[src/rtl/secuenciador_pc.sv]
// Next-PC sequencer: owns the PC, runs the fetch handshake with instruction
// memory and selects sequential/branch/jump/jr targets at the end of EXEC.
module secuenciador_pc #(
    parameter logic [31:0] RESET_PC = 32'h0000_0000,
    parameter int unsigned MAX_WAIT = 15
) (
    input  logic        clk,
    input  logic        reset,
    output logic        imem_req,
    output logic [31:0] imem_addr,
    input  logic        imem_ack,
    output logic        instr_valid,
    input  logic        stall,
    input  logic        branch,
    input  logic        zero,
    input  logic [31:0] imm_ext,
    input  logic        jump,
    input  logic [25:0] jump_idx,
    input  logic        jr,
    input  logic [31:0] jr_addr,
    output logic [31:0] pc_out,
    output logic [31:0] pc_plus4,
    output logic        flush,
    output logic        timeout_err
);

    typedef enum logic [2:0] {
        IDLE,
        FETCH,
        WAIT,
        EXEC,
        ERROR
    } state_t;

    localparam logic [7:0] MAX_WAIT_C = 8'(MAX_WAIT);

    state_t      state_q, state_d;
    logic [31:0] pc_q, pc_d;
    logic [7:0]  wait_cnt_q, wait_cnt_d;
    logic        flush_q, flush_d;

    logic [31:0] target_pc;
    logic        redirect;

    assign pc_plus4 = pc_q + 32'd4;

    always_comb begin
        target_pc = pc_plus4;
        redirect  = 1'b1;
        if (jr) begin
            target_pc = jr_addr & ~32'h3;
        end else if (jump) begin
            target_pc = {pc_plus4[31:28], jump_idx, 2'b00};
        end else if (branch && zero) begin
            target_pc = pc_plus4 + (imm_ext << 2);
        end else begin
            redirect  = 1'b0;
        end
    end

    always_comb begin
        state_d    = state_q;
        pc_d       = pc_q;
        wait_cnt_d = wait_cnt_q;
        flush_d    = 1'b0;
        case (state_q)
            IDLE: begin
                state_d = FETCH;
            end
            FETCH: begin
                if (imem_ack) begin
                    state_d    = EXEC;
                    wait_cnt_d = 8'd0;
                end else begin
                    state_d    = WAIT;
                    wait_cnt_d = 8'd1;
                end
            end
            WAIT: begin
                // A late ack on the final allowed wait cycle still wins over the timeout.
                if (imem_ack) begin
                    state_d    = EXEC;
                    wait_cnt_d = 8'd0;
                end else if (wait_cnt_q == MAX_WAIT_C) begin
                    state_d = ERROR;
                end else begin
                    wait_cnt_d = wait_cnt_q + 8'd1;
                end
            end
            EXEC: begin
                if (!stall) begin
                    state_d = FETCH;
                    pc_d    = target_pc;
                    flush_d = redirect;
                end
            end
            ERROR: begin
                state_d = ERROR;
            end
            default: begin
                state_d = IDLE;
            end
        endcase
    end

    always_ff @(posedge clk) begin
        if (reset) begin
            state_q    <= IDLE;
            pc_q       <= RESET_PC;
            wait_cnt_q <= 8'd0;
            flush_q    <= 1'b0;
        end else begin
            state_q    <= state_d;
            pc_q       <= pc_d;
            wait_cnt_q <= wait_cnt_d;
            flush_q    <= flush_d;
        end
    end

    assign imem_req    = (state_q == FETCH) || (state_q == WAIT);
    assign imem_addr   = imem_req ? pc_q : 32'd0;
    assign instr_valid = (state_q == EXEC);
    assign pc_out      = pc_q;
    assign flush       = flush_q;
    assign timeout_err = (state_q == ERROR);

endmodule
[config.mk]
export PLATFORM = asap7
export DESIGN_NAME = secuenciador_pc
export DESIGN_NICKNAME = d
export VERILOG_FILES = /design/src/rtl/secuenciador_pc.sv
export SDC_FILE = /design/constraint.sdc
export NUM_CORES = 1
export LEC_CHECK = 0
export ABC_AREA = 1
export BUFFER_PORTS_ARGS = -buffer_cell BUFx4_ASAP7_75t_R
export CAP_MARGIN = 0
export CORE_UTILIZATION = 50
export CORNER = BC
export CTS_CLUSTER_SIZE = 40
export DETAILED_ROUTE_END_ITERATION = 8
export PLACE_DENSITY_LB_ADDON = 0.05
export SLEW_MARGIN = 20
export SYNTH_ARGS = -nofsm -noshare
export SYNTH_HDL_FRONTEND = slang
export SYNTH_SLANG_ARGS = --single-unit
[constraint.sdc]
# times in ps, capacitances in fF
create_clock -name clk -period 930 [get_ports clk]
set_input_delay 46.5 -clock clk [delete_from_list [all_inputs] [get_ports clk]]
set_output_delay 46.5 -clock clk [all_outputs]
set_load 5 [all_outputs]
Yosys cells after proc, flatten, opt, wreduce, memory -nomap -nowiden. Index checks and enable logic that the tools add are counted.

Add/sub/neg operators: 3. Equal/unequal tests: 8. Mux-type cells: 16. Bitwise operators: 2. Reductions and logical operators: 8.

Operators with widths (number): $mux W32 (4); $add A32 B3 Y32 const B (1); $add A32 B32 Y32 (1); $mux W8 (2); $pmux W8 S2 (1); $pmux W3 S5 (1); $mux W3 (3); $add A8 B1 Y8 const B (1); $eq A8 B4 Y1 const B (1); $eq A3 B2 Y1 const B (2); $ne A3 B3 Y1 const B (2); $reduce_and A2 Y1 (3); $mux W1 (5); $eq A3 B1 Y1 const B (1); $eq A3 B3 Y1 const B (1); $logic_not A3 Y1 (1); $reduce_or A3 Y1 (1); $ne A2 B2 Y1 const B (1); $not A1 Y1 (2); $reduce_bool A2 Y1 (1); $logic_and A1 B1 Y1 (1); $logic_or A1 B1 Y1 (1).

Flip-flop bits (word level): 44. Input bits: 98. Output and inout port bits: 100. Logic and storage cells: 41.

Depth between registers and ports, before layout. Gate-level depths: netlist (run 1).

Depth in word-level cells: 5. Depth in mapped cells: 19. Depth with buffers taken out: 18.

Worst setup path after synthesis (run 1). No wires, ideal clock.

Kind: reg-to-reg. Start point: reg pc_q[2], in the netlist pc_out[2]. End point: reg pc_q[30], in the netlist pc_out[30]. Library setup time: 11.6 ps. Data arrival time: 355.8 ps. Data required time: 918.4 ps. Slack: 562.6 ps. Cell stages (with the launch flop): 19. Buffers on the path: 1. Clock period less this slack: 367.4 ps. Cell sequence: DFFHQNx1 -> BUFx6f -> NOR2x2 -> NAND2x2 -> NOR2x2 -> NAND2x2 -> NOR2x2 -> AOI21x1 -> NOR2x2 -> XOR2x2 -> NOR2x2 -> NAND2x1 -> NOR2x1 -> NOR2x1 -> INVx1 -> OAI21x1 -> AOI21x1 -> OAI21x1 -> AOI21x1.

Longest elaborated chain between the ends: 5.

Ends and longest elaborated chain: start: declaration (line 38) `logic [31:0] pc_q, pc_d;`; start signal: assignment (line 114) `pc_q <= pc_d;`; $add A32 B3 Y32 (line 45) `assign pc_plus4 = pc_q + 32'd4;`; net pc_plus4[27] (line 22) `output logic [31:0] pc_plus4,`; $add A32 B32 Y32 (line 55) `target_pc = pc_plus4 + (imm_ext << 2);`; $mux W32 (line 54) `end else if (branch && zero) begin`; $mux W32 (line 52) `end else if (jump) begin`; $mux W32 (line 50) `if (jr) begin`.

The timed path passes the listed nets, and every way through them passes these cells. A chain may end at the register's enable or synchronous reset.

Worst setup path after layout (run 1).
Start point: reg pc_q[2], in the netlist pc_out[2]. End point: reg pc_q[18], in the netlist pc_out[18].

Longest elaborated chain between the ends: 5.

Ends and longest elaborated chain (line): $add A32 B3 Y32 * (45); $add A32 B32 Y32 (55); $mux W32 * (54); $mux W32 * (52); $mux W32 * (50).

Every way passes the cells marked *; elsewhere a longest branch is shown, timed or not.

==> results of run 1 <==
-- layout by cell type (no fill, tap or decap), types with 20 or more instances in the layout --
cell      instances
AND2x2           20
AO21x1           61
AOI21x1         123
BUFx4           192
DFFHQNx1         42
INVx1           182
NAND2x1         145
NAND3x1          29
NOR2x1          152
OA21x2           41
OAI21x1         105
XOR2x2           27
-- logic make-up (layout without fill, tap and decap cells) --
family / Yosys count / in the layout / synth area share (%)
AO/OA/AOI/OAI: 358 / 358 / 36.52
XOR/XNOR: 34 / 34 / 4.903
adder cells (fa/ha/maj): 7 / 7 / 0.9520
buffers and inverters: 235 / 386 / 10.59
flip-flops: 42 / 42 / 10.95
other: 1 / 6 / 0.03912
AND/OR/NAND/NOR: 404 / 404 / 36.05
-- synth_stat cells, drive strengths merged (9+ instances only) --
cell type  count  area share, %
INV          189            7.5
NOR2         169             14
NAND2        154             13
AOI21        123             13
OAI21        105             11
AO21          61            4.8
BUF           46            3.1
DFFHQN        42             11
OA21          41            3.7
NAND3         29            4.2
XOR2          29            4.2
AND2          21            1.7
AND3          13            1.0
NOR3          13            2.1
OA221          9            1.9
-- layout make-up --
type                    count  area, µm²
clock buffers               7     0.8165
clock inverters             1     0.1021
fillers                  1386      89.39
inverters                 189      8.369
multi-input cells         803      87.67
flip-flops and latches     42      12.25
well taps                 110      3.208
tie cells                   6     0.2624
repair buffers            189      19.26
-- through the flow --
| step | power [mW] | worst slack [ps] |
|---|---|---|
| 4_1_cts | 0.2644 | 525.5 |
| 6_report | 0.2645 | 519.7 |
| 3_5_place_dp | 0.2173 | 528.0 |
| 3_3_place_gp | 0.2169 | 528.8 |
| 2_1_floorplan | 0.1839 | 562.6 |
| 5_1_grt | 0.2719 | 505.2 |
-- registers in the layout, indices dropped and copies added (netlist names) --
register and flops:
pc_out 30, state_q 3, flush 1, wait_cnt_q 8
-- power groups by stage --
stage | registers [mW] | clock network, mW | logic, mW
global placement | 0.0806 | 0 | 0.136
CTS | 0.0777 | 0.0496 | 0.137
global route | 0.0780 | 0.0517 | 0.142
finish | 0.0778 | 0.0496 | 0.137
floorplan | 0.0781 | 0 | 0.106
detailed placement | 0.0805 | 0 | 0.137
-- metal layers --
| metal | up-vias | GRT usage (%) | routed length (µm) |
|---|---|---|---|
| M5 | 0 | 2.991 | 121 |
| M3 | 580 | 23.47 | 1340 |
| M4 | 118 | 2.709 | 325 |
| M7 | - | 0 | 0 |
| M2 | 5135 | 33.54 | 1312 |
| M6 | 0 | 0 | 0 |
| M1 | 3775 | - | - |
-- how the worst min path moves through the flow --
| stage | start | end | slack (ps) | cells after the start |
|---|---|---|---|---|
| floorplan | wait_cnt_q[3] | wait_cnt_q[3] | 34 | 1 |
| global placement | wait_cnt_q[3] | wait_cnt_q[3] | 36 | 1 |
| detailed placement | wait_cnt_q[3] | wait_cnt_q[3] | 37 | 1 |
| CTS | jr_addr[29] | pc_out[29] | 29 | 4 |
| global route | jr_addr[29] | pc_out[29] | 28 | 4 |
| finish | reset | pc_out[9] | 30 | 2 |
==> results.tsv, run 1 <==
metric	value	unit
dp_cells	1339	
start_util	50.51	%
drtAntennaViolNets	0	
clk_pin_slew_worst_paths	20	ps
yosys_register_bits	42	
power_frac_comb	51.8	%
synth_cells	1081	
seq_power_share	29.4	%
crit_cells	16	
clk_path_buf_depth	2	
drive_gt1_share	28.21	%
irDropWorstVdd	1.300	mV
rows	55	
dpl_cell_area	131.0	µm²
setup_viol	0	
worstSetupPathType	reg2reg	
path_max_fanout	8	
rsz0062_at_grt	no	
final.min_clock_period	410.3	ps
swShare	43.82	%
io_pins	198	
cts_tree	done	
dieArea	287.4	µm²
synth_area_per_cell	0.1034	µm²
cts_root_buf	BUFx4	
first_global_vias	8675	
r2r-start	pc_out[2]	
crit_path_top_delay_cell	DFFHQNx1	
hpwl	2.533	mm
dr_total_vias	9608	
path_buf_inv	3	
crit_path_start_kind	register	
hold_class	in2reg	
status	complete, no violations	
cts_resized	0	
post-route-period-util	44.12	%
cts_setup_buffers	0	
worstMarginPinSlew	177.9	ps
critPathLaunch	pc_out[2]	
drc_errors	0	
grt_max_degree	33	
slew-limit-headroom	44.40	%
intPower	0.1485	mW
fin_area	131.9	µm²
path_cells	NOR2x2 -> NAND2x2 -> NOR2x2 -> INVx1 -> NAND2x1 -> XOR2x2 -> INVx1 -> NOR2x1 -> INVx1 -> OAI21x1 -> AOI21x1 -> OAI21x1 -> XOR2x2 -> OAI21x1 -> AO21x1 -> AOI21x1	
reg2reg_depth	16	
ys_types	37	
htree_levels	2	
fin_setup_tns	0	ps
cpPeakStageDelay	67	ps
cts_buffers	5	
cp_top_family	simple AND/OR/NAND/NOR gates	
diodes	0	
synth_seq_area_share	10.95	%
critPathArrivalTime	443	ps
timing.rr.end	pc_out[18]	
ctsHoldBuffers	0	
detail_route.wirelength	3.100	mm
viasPerCell	7.133	
r2r_slack	520	ps
clockPowerShare	18.8	%
grt_remaining_overflow	0	
dr.pass1.iters	4	
ys.flop_type	DFFHQNx1	
fin_cells	1347	
endpoint	pc_out[18]	
syn_area	111.8	µm²
crit_required	963	ps
postLayoutCoreUtil	59.61	%
port_buffers	187	
async_flop_share	0	%
track_usage	12.84	%
clk_latency	46	ps
hold_ws	29.63	ps
cp-end-kind	register	
powerDensity	2005	nW/µm²
hold_viol_final	0	
cts.sinks	42	
nNetsFinal	1336	
place.gp.congestion	0.6168	
syn_to_final_growth	18.01	%
p_switching	0.1159	mW
maxCapViolations	0	
core-area	221.3	µm²
initialDrtViolationCount	116	
ys_warn_count	1	
grt_first_pass_wirelength	4.577	mm
die_h	16.95	µm
leakage	86.20	nW
drv_slew	0	
fmax	2437	MHz
die_x	16.95	µm
wl_per_cell	2.301	µm
clock_skew	3.564	ps
Note: power is estimated with default switching activity, not from simulation.
==> run 2: changes to the inputs <==
--- a/config.mk
+++ b/config.mk
@@ -5,7 +5,7 @@
 export SDC_FILE = /design/constraint.sdc
 export NUM_CORES = 1
 export LEC_CHECK = 0
-export ABC_AREA = 1
+export ABC_AREA = 0
 export BUFFER_PORTS_ARGS = -buffer_cell BUFx4_ASAP7_75t_R
 export CAP_MARGIN = 0
 export CORE_UTILIZATION = 50
==> constraint.sdc (replaced) <==
# times in ps, capacitances in fF
create_clock -name clk -period 370 [get_ports clk]
set_input_delay 18.5 -clock clk [delete_from_list [all_inputs] [get_ports clk]]
set_output_delay 18.5 -clock clk [all_outputs]
set_load 5 [all_outputs]
==> results.tsv, run 2 <==
metric	value	unit	change
die_x	16.25	µm	-4.1%
m4_usage	3.586	%	+0.88 points
violations	negative setup slack		
fmax	2653	MHz	+8.9%
slew-limit-headroom	47.95	%	+3.5 points
status	finished with violations		
clk_pin_slew_worst_paths	19	ps	about the same
worstMarginPinSlew	166.6	ps	-11.34 ps
yosysMostFrequentCell	INVx1		
final.min_clock_period	376.9	ps	-33.41 ps
hpwl	2.361	mm	-6.8%
clk_latency	44	ps	-2 ps
drc_errors	0		unchanged
syn_to_final_growth	27.41	%	
die_h	16.25	µm	-4.1%
synth_top_cell_area_share	12.06	%	-0.77 points
use_m2	29.34	%	-4.2 points
dieArea	264.1	µm²	-8.1%
yosysTopAreaCell	DFFHQNx1		
synth_comb_area_leader	compound AO/OA/AOI/OAI gates		
port_buffers	187		unchanged
first_global_vias	8549		-1.5%
synth_area_leaders	DFFHQNx1 (12%), XNOR2x2 (11%), AO21x1 (6.1%)		
worstSetupPathType	reg2reg		
hold_ws	2.659	ps	-26.97 ps
track_usage	13.06	%	+0.22 points
dr.pass1.iters	3		-1
htree_levels	2		unchanged
ys_types	41		+11%
post-route-period-util	101.9	%	+58 points
fillCellCount	1232		-11%
synth_compound_area_share	33.96	%	-2.6 points
r2r_slack	-7	ps	-527 ps
rsz0062_at_grt	yes		
clock_skew	2.645	ps	-0.9197 ps
hp-start	reset		
critPathArrivalTime	409	ps	-35 ps
synth_fa_ha_area_share	1.436	%	+0.48 points
timing.rr.end	pc_out[24]		
fin_setup_tns	-26.44	ps	-26.44 ps
ys.flop_type	DFFHQNx1		
yosys_register_bits	42		unchanged
rows	52		-5.5%
postLayoutCoreUtil	64.88	%	+5.3 points
powerDensity	7262	nW/µm²	+260%
layout_common_cells	BUFx4 (192), BUFx3 (99), INVx1 (94)		
whs_path_depth	2		unchanged
setup_ws	-6.893	ps	-526.6 ps
detail_route.wirelength	2.970	mm	-4.2%
reg2reg_depth	15		-1
final_common_cell	BUFx4		
place.gp.congestion	0.5971		-3.2%
use_m3	27.01	%	+3.5 points
synthSimpleGateAreaFrac	30.38	%	-5.7 points
crit_required	402	ps	-561 ps
drtAntennaViolNets	0		unchanged
syn_area	101.5	µm²	-9.2%
r2r-start	pc_out[2]		
synth_seq_area_share	12.06	%	+1.1 points
grt_first_pass_wirelength	4.417	mm	-3.5%
wl_per_cell	2.363	µm	+2.7%
cts_buffers	5		unchanged
start_util	50.92	%	+0.41 points
grt-busiest-layer	M2		
cts_tree	done		
viasPerCell	7.753		+8.7%
async_flop_share	0	%	unchanged
nNetsFinal	1252		-6.3%
dr_total_vias	9745		+1.4%
clk_path_buf_depth	2		unchanged
path_max_fanout	5		-3
synth_area_per_cell	0.1110	µm²	+7.3%
crit_path_start_kind	register		
initialDrtViolationCount	258		+120%
hold_class	in2reg		
drv_slew	0		unchanged
setup_viol	6		+6
grt_remaining_overflow	0		unchanged
synth-xor-area-share	12.98	%	+8.1 points
cts_root_buf	BUFx4		
hold_viol_final	0		unchanged
diodes	0		unchanged
ys_top_cells_by_count	INVx1 (95), XNOR2x2 (72), AO21x1 (71), BUFx2 (67), OR3x1 (62)		
maxCapViolations	0		unchanged
ys_warn_count	1		unchanged
cp-end-kind	register		
core-area	199.4	µm²	-9.9%
io_pins	198		unchanged
irDropWorstVdd	3.359	mV	+160%
hold-path-endpoint	pc_out[19]		
drive_gt1_share	50.39	%	+22 points
cts.sinks	42		unchanged
largest_register_ffs	30		unchanged
grt_max_degree	33		unchanged
synth_cells	915		-15%
leakage	98.71	nW	+15%
run 2: cell count changes after synthesis, moves of 45 or more:
cell,delta
AND3x1,+45
NAND2x1,-98
NOR2x1,-124
AOI21x1,-103
OAI21x1,-76
INVx1,-87
XNOR2x2,+67
OR3x1,+60
run 2: timing repair:
item / CTS / global route
setup buffers: 4 / 2
resized for setup: 2 / 5
gates cloned: 1 / 0
hold buffers: 0 / 1
pin swaps: 11 / 7
hold endpoints to repair: 0 / 1
endpoints found under the setup margin: 7 / 13
run 2: kinds of logic (layout without fill, tap and decap cells):
kind of cell,after synthesis,count (layout)
AND/OR/NAND/NOR,330,330
AO/OA/AOI/OAI,286,286
buffers and inverters,164,397
XOR/XNOR,82,82
flip-flops,42,42
adder cells (fa/ha/maj),10,10
other,1,6
run 2: per-layer routing:
metal / part of all wire, % / wire (µm)
M2: 37 / 1086
M3: 49 / 1441
M4: 11 / 323
M5: 4.0 / 118
M6: 0 / 0
M7: 0 / 0
run 2: how the worst max path moves through the flow:
stage / from / endpoint / slack [ps] / cells past startpoint
after floorplan: pc_out[2] / pc_out[30] / -41 / 14
after global placement: pc_out[2] / pc_out[23] / -6 / 15
after global routing: pc_out[2] / pc_out[25] / -15 / 15
final: pc_out[2] / pc_out[24] / -7 / 15
after detailed placement: pc_out[2] / pc_out[23] / -7 / 15
after CTS: pc_out[2] / pc_out[24] / -3 / 15
run 2: stage by stage:
step | instances | worst slack [ps] | instance area, µm² | power [mW]
2_1_floorplan | 920 | -41.33 | 101.8 | 0.6656
3_3_place_gp | 1241 | -5.616 | 127.7 | 0.8250
3_5_place_dp | 1241 | -6.921 | 127.7 | 0.8269
4_1_cts | 1254 | -3.188 | 129.0 | 0.9363
5_1_grt | 1257 | -14.72 | 129.4 | 0.9642
6_report | 1257 | -6.893 | 129.4 | 0.9395
run 2: final cells by class:
type | count | area [µm²] | share of cell area, %
clock buffers | 8 | 0.8602 | 0.6649
inverters | 95 | 4.170 | 3.223
multi-input cells | 708 | 80.04 | 61.87
flip-flops and latches | 42 | 12.26 | 9.478
well taps | 104 | 3.033 | 2.344
tie cells | 6 | 0.2624 | 0.2029
repair buffers | 294 | 28.74 | 22.21
run 2: report_power, final:
group          internal (mW)  total [mW]  switching [mW]
Sequential             0.201       0.217          0.0156
Clock                 0.0520       0.112          0.0599
Combinational          0.291       0.611           0.320
run 2: critical path, cell delays in order, from the launching register on:
cell and delay [ps]:
DFFHQNx2 45, OR5x1 32, OR4x1 33, BUFx3 20, BUFx6f 15, OR3x1 27
BUFx3 17, OA22x2 19, AO21x1 18, OR3x1 20, OA211x2 28, OA21x2 20
XNOR2x2 21, OR3x1 23, AO31x2 15, AOI21x1 7
==> run 3: changes to the inputs <==
--- a/config.mk
+++ b/config.mk
@@ -13,6 +13,7 @@
 export CTS_CLUSTER_SIZE = 40
 export DETAILED_ROUTE_END_ITERATION = 8
 export PLACE_DENSITY_LB_ADDON = 0.05
+export SETUP_SLACK_MARGIN = 30.0
 export SLEW_MARGIN = 20
 export SYNTH_ARGS = -nofsm -noshare
 export SYNTH_HDL_FRONTEND = slang
==> constraint.sdc (replaced) <==
# times in ps, capacitances in fF
create_clock -name clk -period 400 [get_ports clk]
set_input_delay 20 -clock clk [delete_from_list [all_inputs] [get_ports clk]]
set_output_delay 20 -clock clk [all_outputs]
set_load 5 [all_outputs]
==> results.tsv, run 3 (synthesis gave the netlist of run 2 again) <==
metric	value	unit	change
crit_path_start_kind	register		
worstMarginPinSlew	163.2	ps	-3.351 ps
crit_required	430	ps	+28 ps
irDropWorstVdd	2.848	mV	-15%
drive_gt1_share	49.91	%	-0.48 points
dr_total_vias	9479		-2.7%
path_buf_inv	4		+1
largest_register_ffs	30		unchanged
cp_common_cell	BUFx6f		
initialDrtViolationCount	213		-17%
status	complete, no violations		
worstSetupPathType	reg2reg		
clk_latency	43	ps	about the same
crit_path_top_delay_cell	DFFHQNx2		
syn_to_final_growth	25.59	%	
core-area	199.4	µm²	unchanged
start_util	50.92	%	unchanged
critPathArrivalTime	412	ps	+3 ps
drv_slew	0		unchanged
io_pins	198		unchanged
path_cells	OR5x1 -> OR4x1 -> BUFx6f -> BUFx6f -> BUFx6f -> OAI21x1 -> NAND3x1 -> BUFx3 -> AO211x2 -> AO22x1 -> AO221x1 -> AO21x1 -> AOI211x1 -> OR2x2 -> XNOR2x2 -> AOI211x1		
drc_errors	0		unchanged
cts_tree	done		
cts_buffers	5		unchanged
dieArea	264.1	µm²	unchanged
hpwl	2.273	mm	-3.7%
fillCellCount	1217		-1.2%
drtAntennaViolNets	0		unchanged
fin_setup_tns	0	ps	+26.44 ps
grt_remaining_overflow	0		unchanged
grt_first_pass_wirelength	4.366	mm	-1.2%
post-route-period-util	95.41	%	-6.5 points
fmax	2620	MHz	-1.2%
setup_viol	0		-6
rows	52		unchanged
hold_class	in2reg		
powerDensity	6766	nW/µm²	-6.8%
cts_root_buf	BUFx4		
port_buffers	187		unchanged
final.min_clock_period	381.6	ps	+4.748 ps
htree_levels	2		unchanged
nNetsFinal	1219		-2.6%
cts.sinks	42		unchanged
path_max_fanout	6		+1
fin_cells	1224		-2.6%
die_x	16.25	µm	unchanged
final_common_cell	BUFx4		
place.gp.congestion	0.6060		+1.5%
hold_ws	2.761	ps	+0.1025 ps
hold_viol_final	0		unchanged
cp_top_family	compound AO/OA/AOI/OAI gates		
fin_area	127.5	µm²	-1.4%
dp_cells	1178		-5.1%
track_usage	12.83	%	-0.22 points
die_h	16.25	µm	unchanged
clk_path_buf_depth	2		unchanged
rsz0062_at_grt	yes		
dr.pass1.iters	4		+1
first_global_vias	8528		-0.25%
grt_max_degree	33		unchanged
slew-limit-headroom	48.99	%	+1.0 points
leakage	97.09	nW	-1.6%
dpl_cell_area	122.1	µm²	-4.4%
cpPeakStageDelay	47	ps	+2 ps
diodes	0		unchanged
clock_skew	2.198	ps	-0.4469 ps
clk_pin_slew_worst_paths	19	ps	about the same
layout_common_cells	BUFx4 (192), INVx1 (94), XNOR2x2 (72)		
detail_route.wirelength	2.945	mm	-0.84%
wl_per_cell	2.406	µm	+1.8%
fin_total_pwr	0.8627	mW	-8.2%
viasPerCell	7.744		-0.11%
maxCapViolations	0		unchanged
cp-end-kind	register		
## run 3: what timing repair did
item,CTS,global route
setup buffers,19,19
gates cloned,0,0
endpoints found under the setup margin,14,17
gates resized for setup,10,18
pin swaps,16,38
hold buffers,0,0
## run 3: worst register-to-register path, delay by kind of cell (launching register included)
family	cells	stage delay, ps
XOR/XNOR	1	27
AO/OA/AOI/OAI	7	123
AND/OR/NAND/NOR	4	107
buffers and inverters	4	65
flip-flops	1	47
## run 3: layout make-up
class | count | area [µm²] | area share (%)
sequential | 42 | 12.26 | 9.616
inverter | 95 | 4.170 | 3.270
tie | 6 | 0.2624 | 0.2058
multi-input combinational | 708 | 80.77 | 63.34
clock buffer | 8 | 0.9331 | 0.7318
tap | 104 | 3.033 | 2.378
timing repair buffer | 261 | 26.08 | 20.45
## run 3: worst paths after layout
path         startpoint          to  slack [ps]  cells after the start
min reg2reg  pc_out[31]  pc_out[31]          46                      2
min               reset   pc_out[6]           3                      2
max           pc_out[2]  pc_out[28]          18                     16
max reg2reg   pc_out[2]  pc_out[28]          18                     16
## run 3: report_power, final
part,switching (mW),internal [mW]
clock,0.0537,0.0561
combinational,0.291,0.260
sequential,0.0165,0.186
## run 3: metrics by stage
stage                     worst slack [ps]  util, %
after floorplan                     -11.33        -
after global placement               6.652    61.23
after detailed placement             5.566    61.23
after CTS                            18.69    62.77
after global routing                 10.77    63.95
final                                18.36    63.95
## run 3: layer usage
layer	vias to the layer above	GRT usage, %	routed length (µm)	share of wire (%)
M1	3645	-	-	-
M2	5121	29.18	1078	37
M3	591	27.07	1470	50
M4	122	2.679	282	9.6
M5	0	2.873	113	3.8
M6	0	0	0	0
M7	-	0	0	0
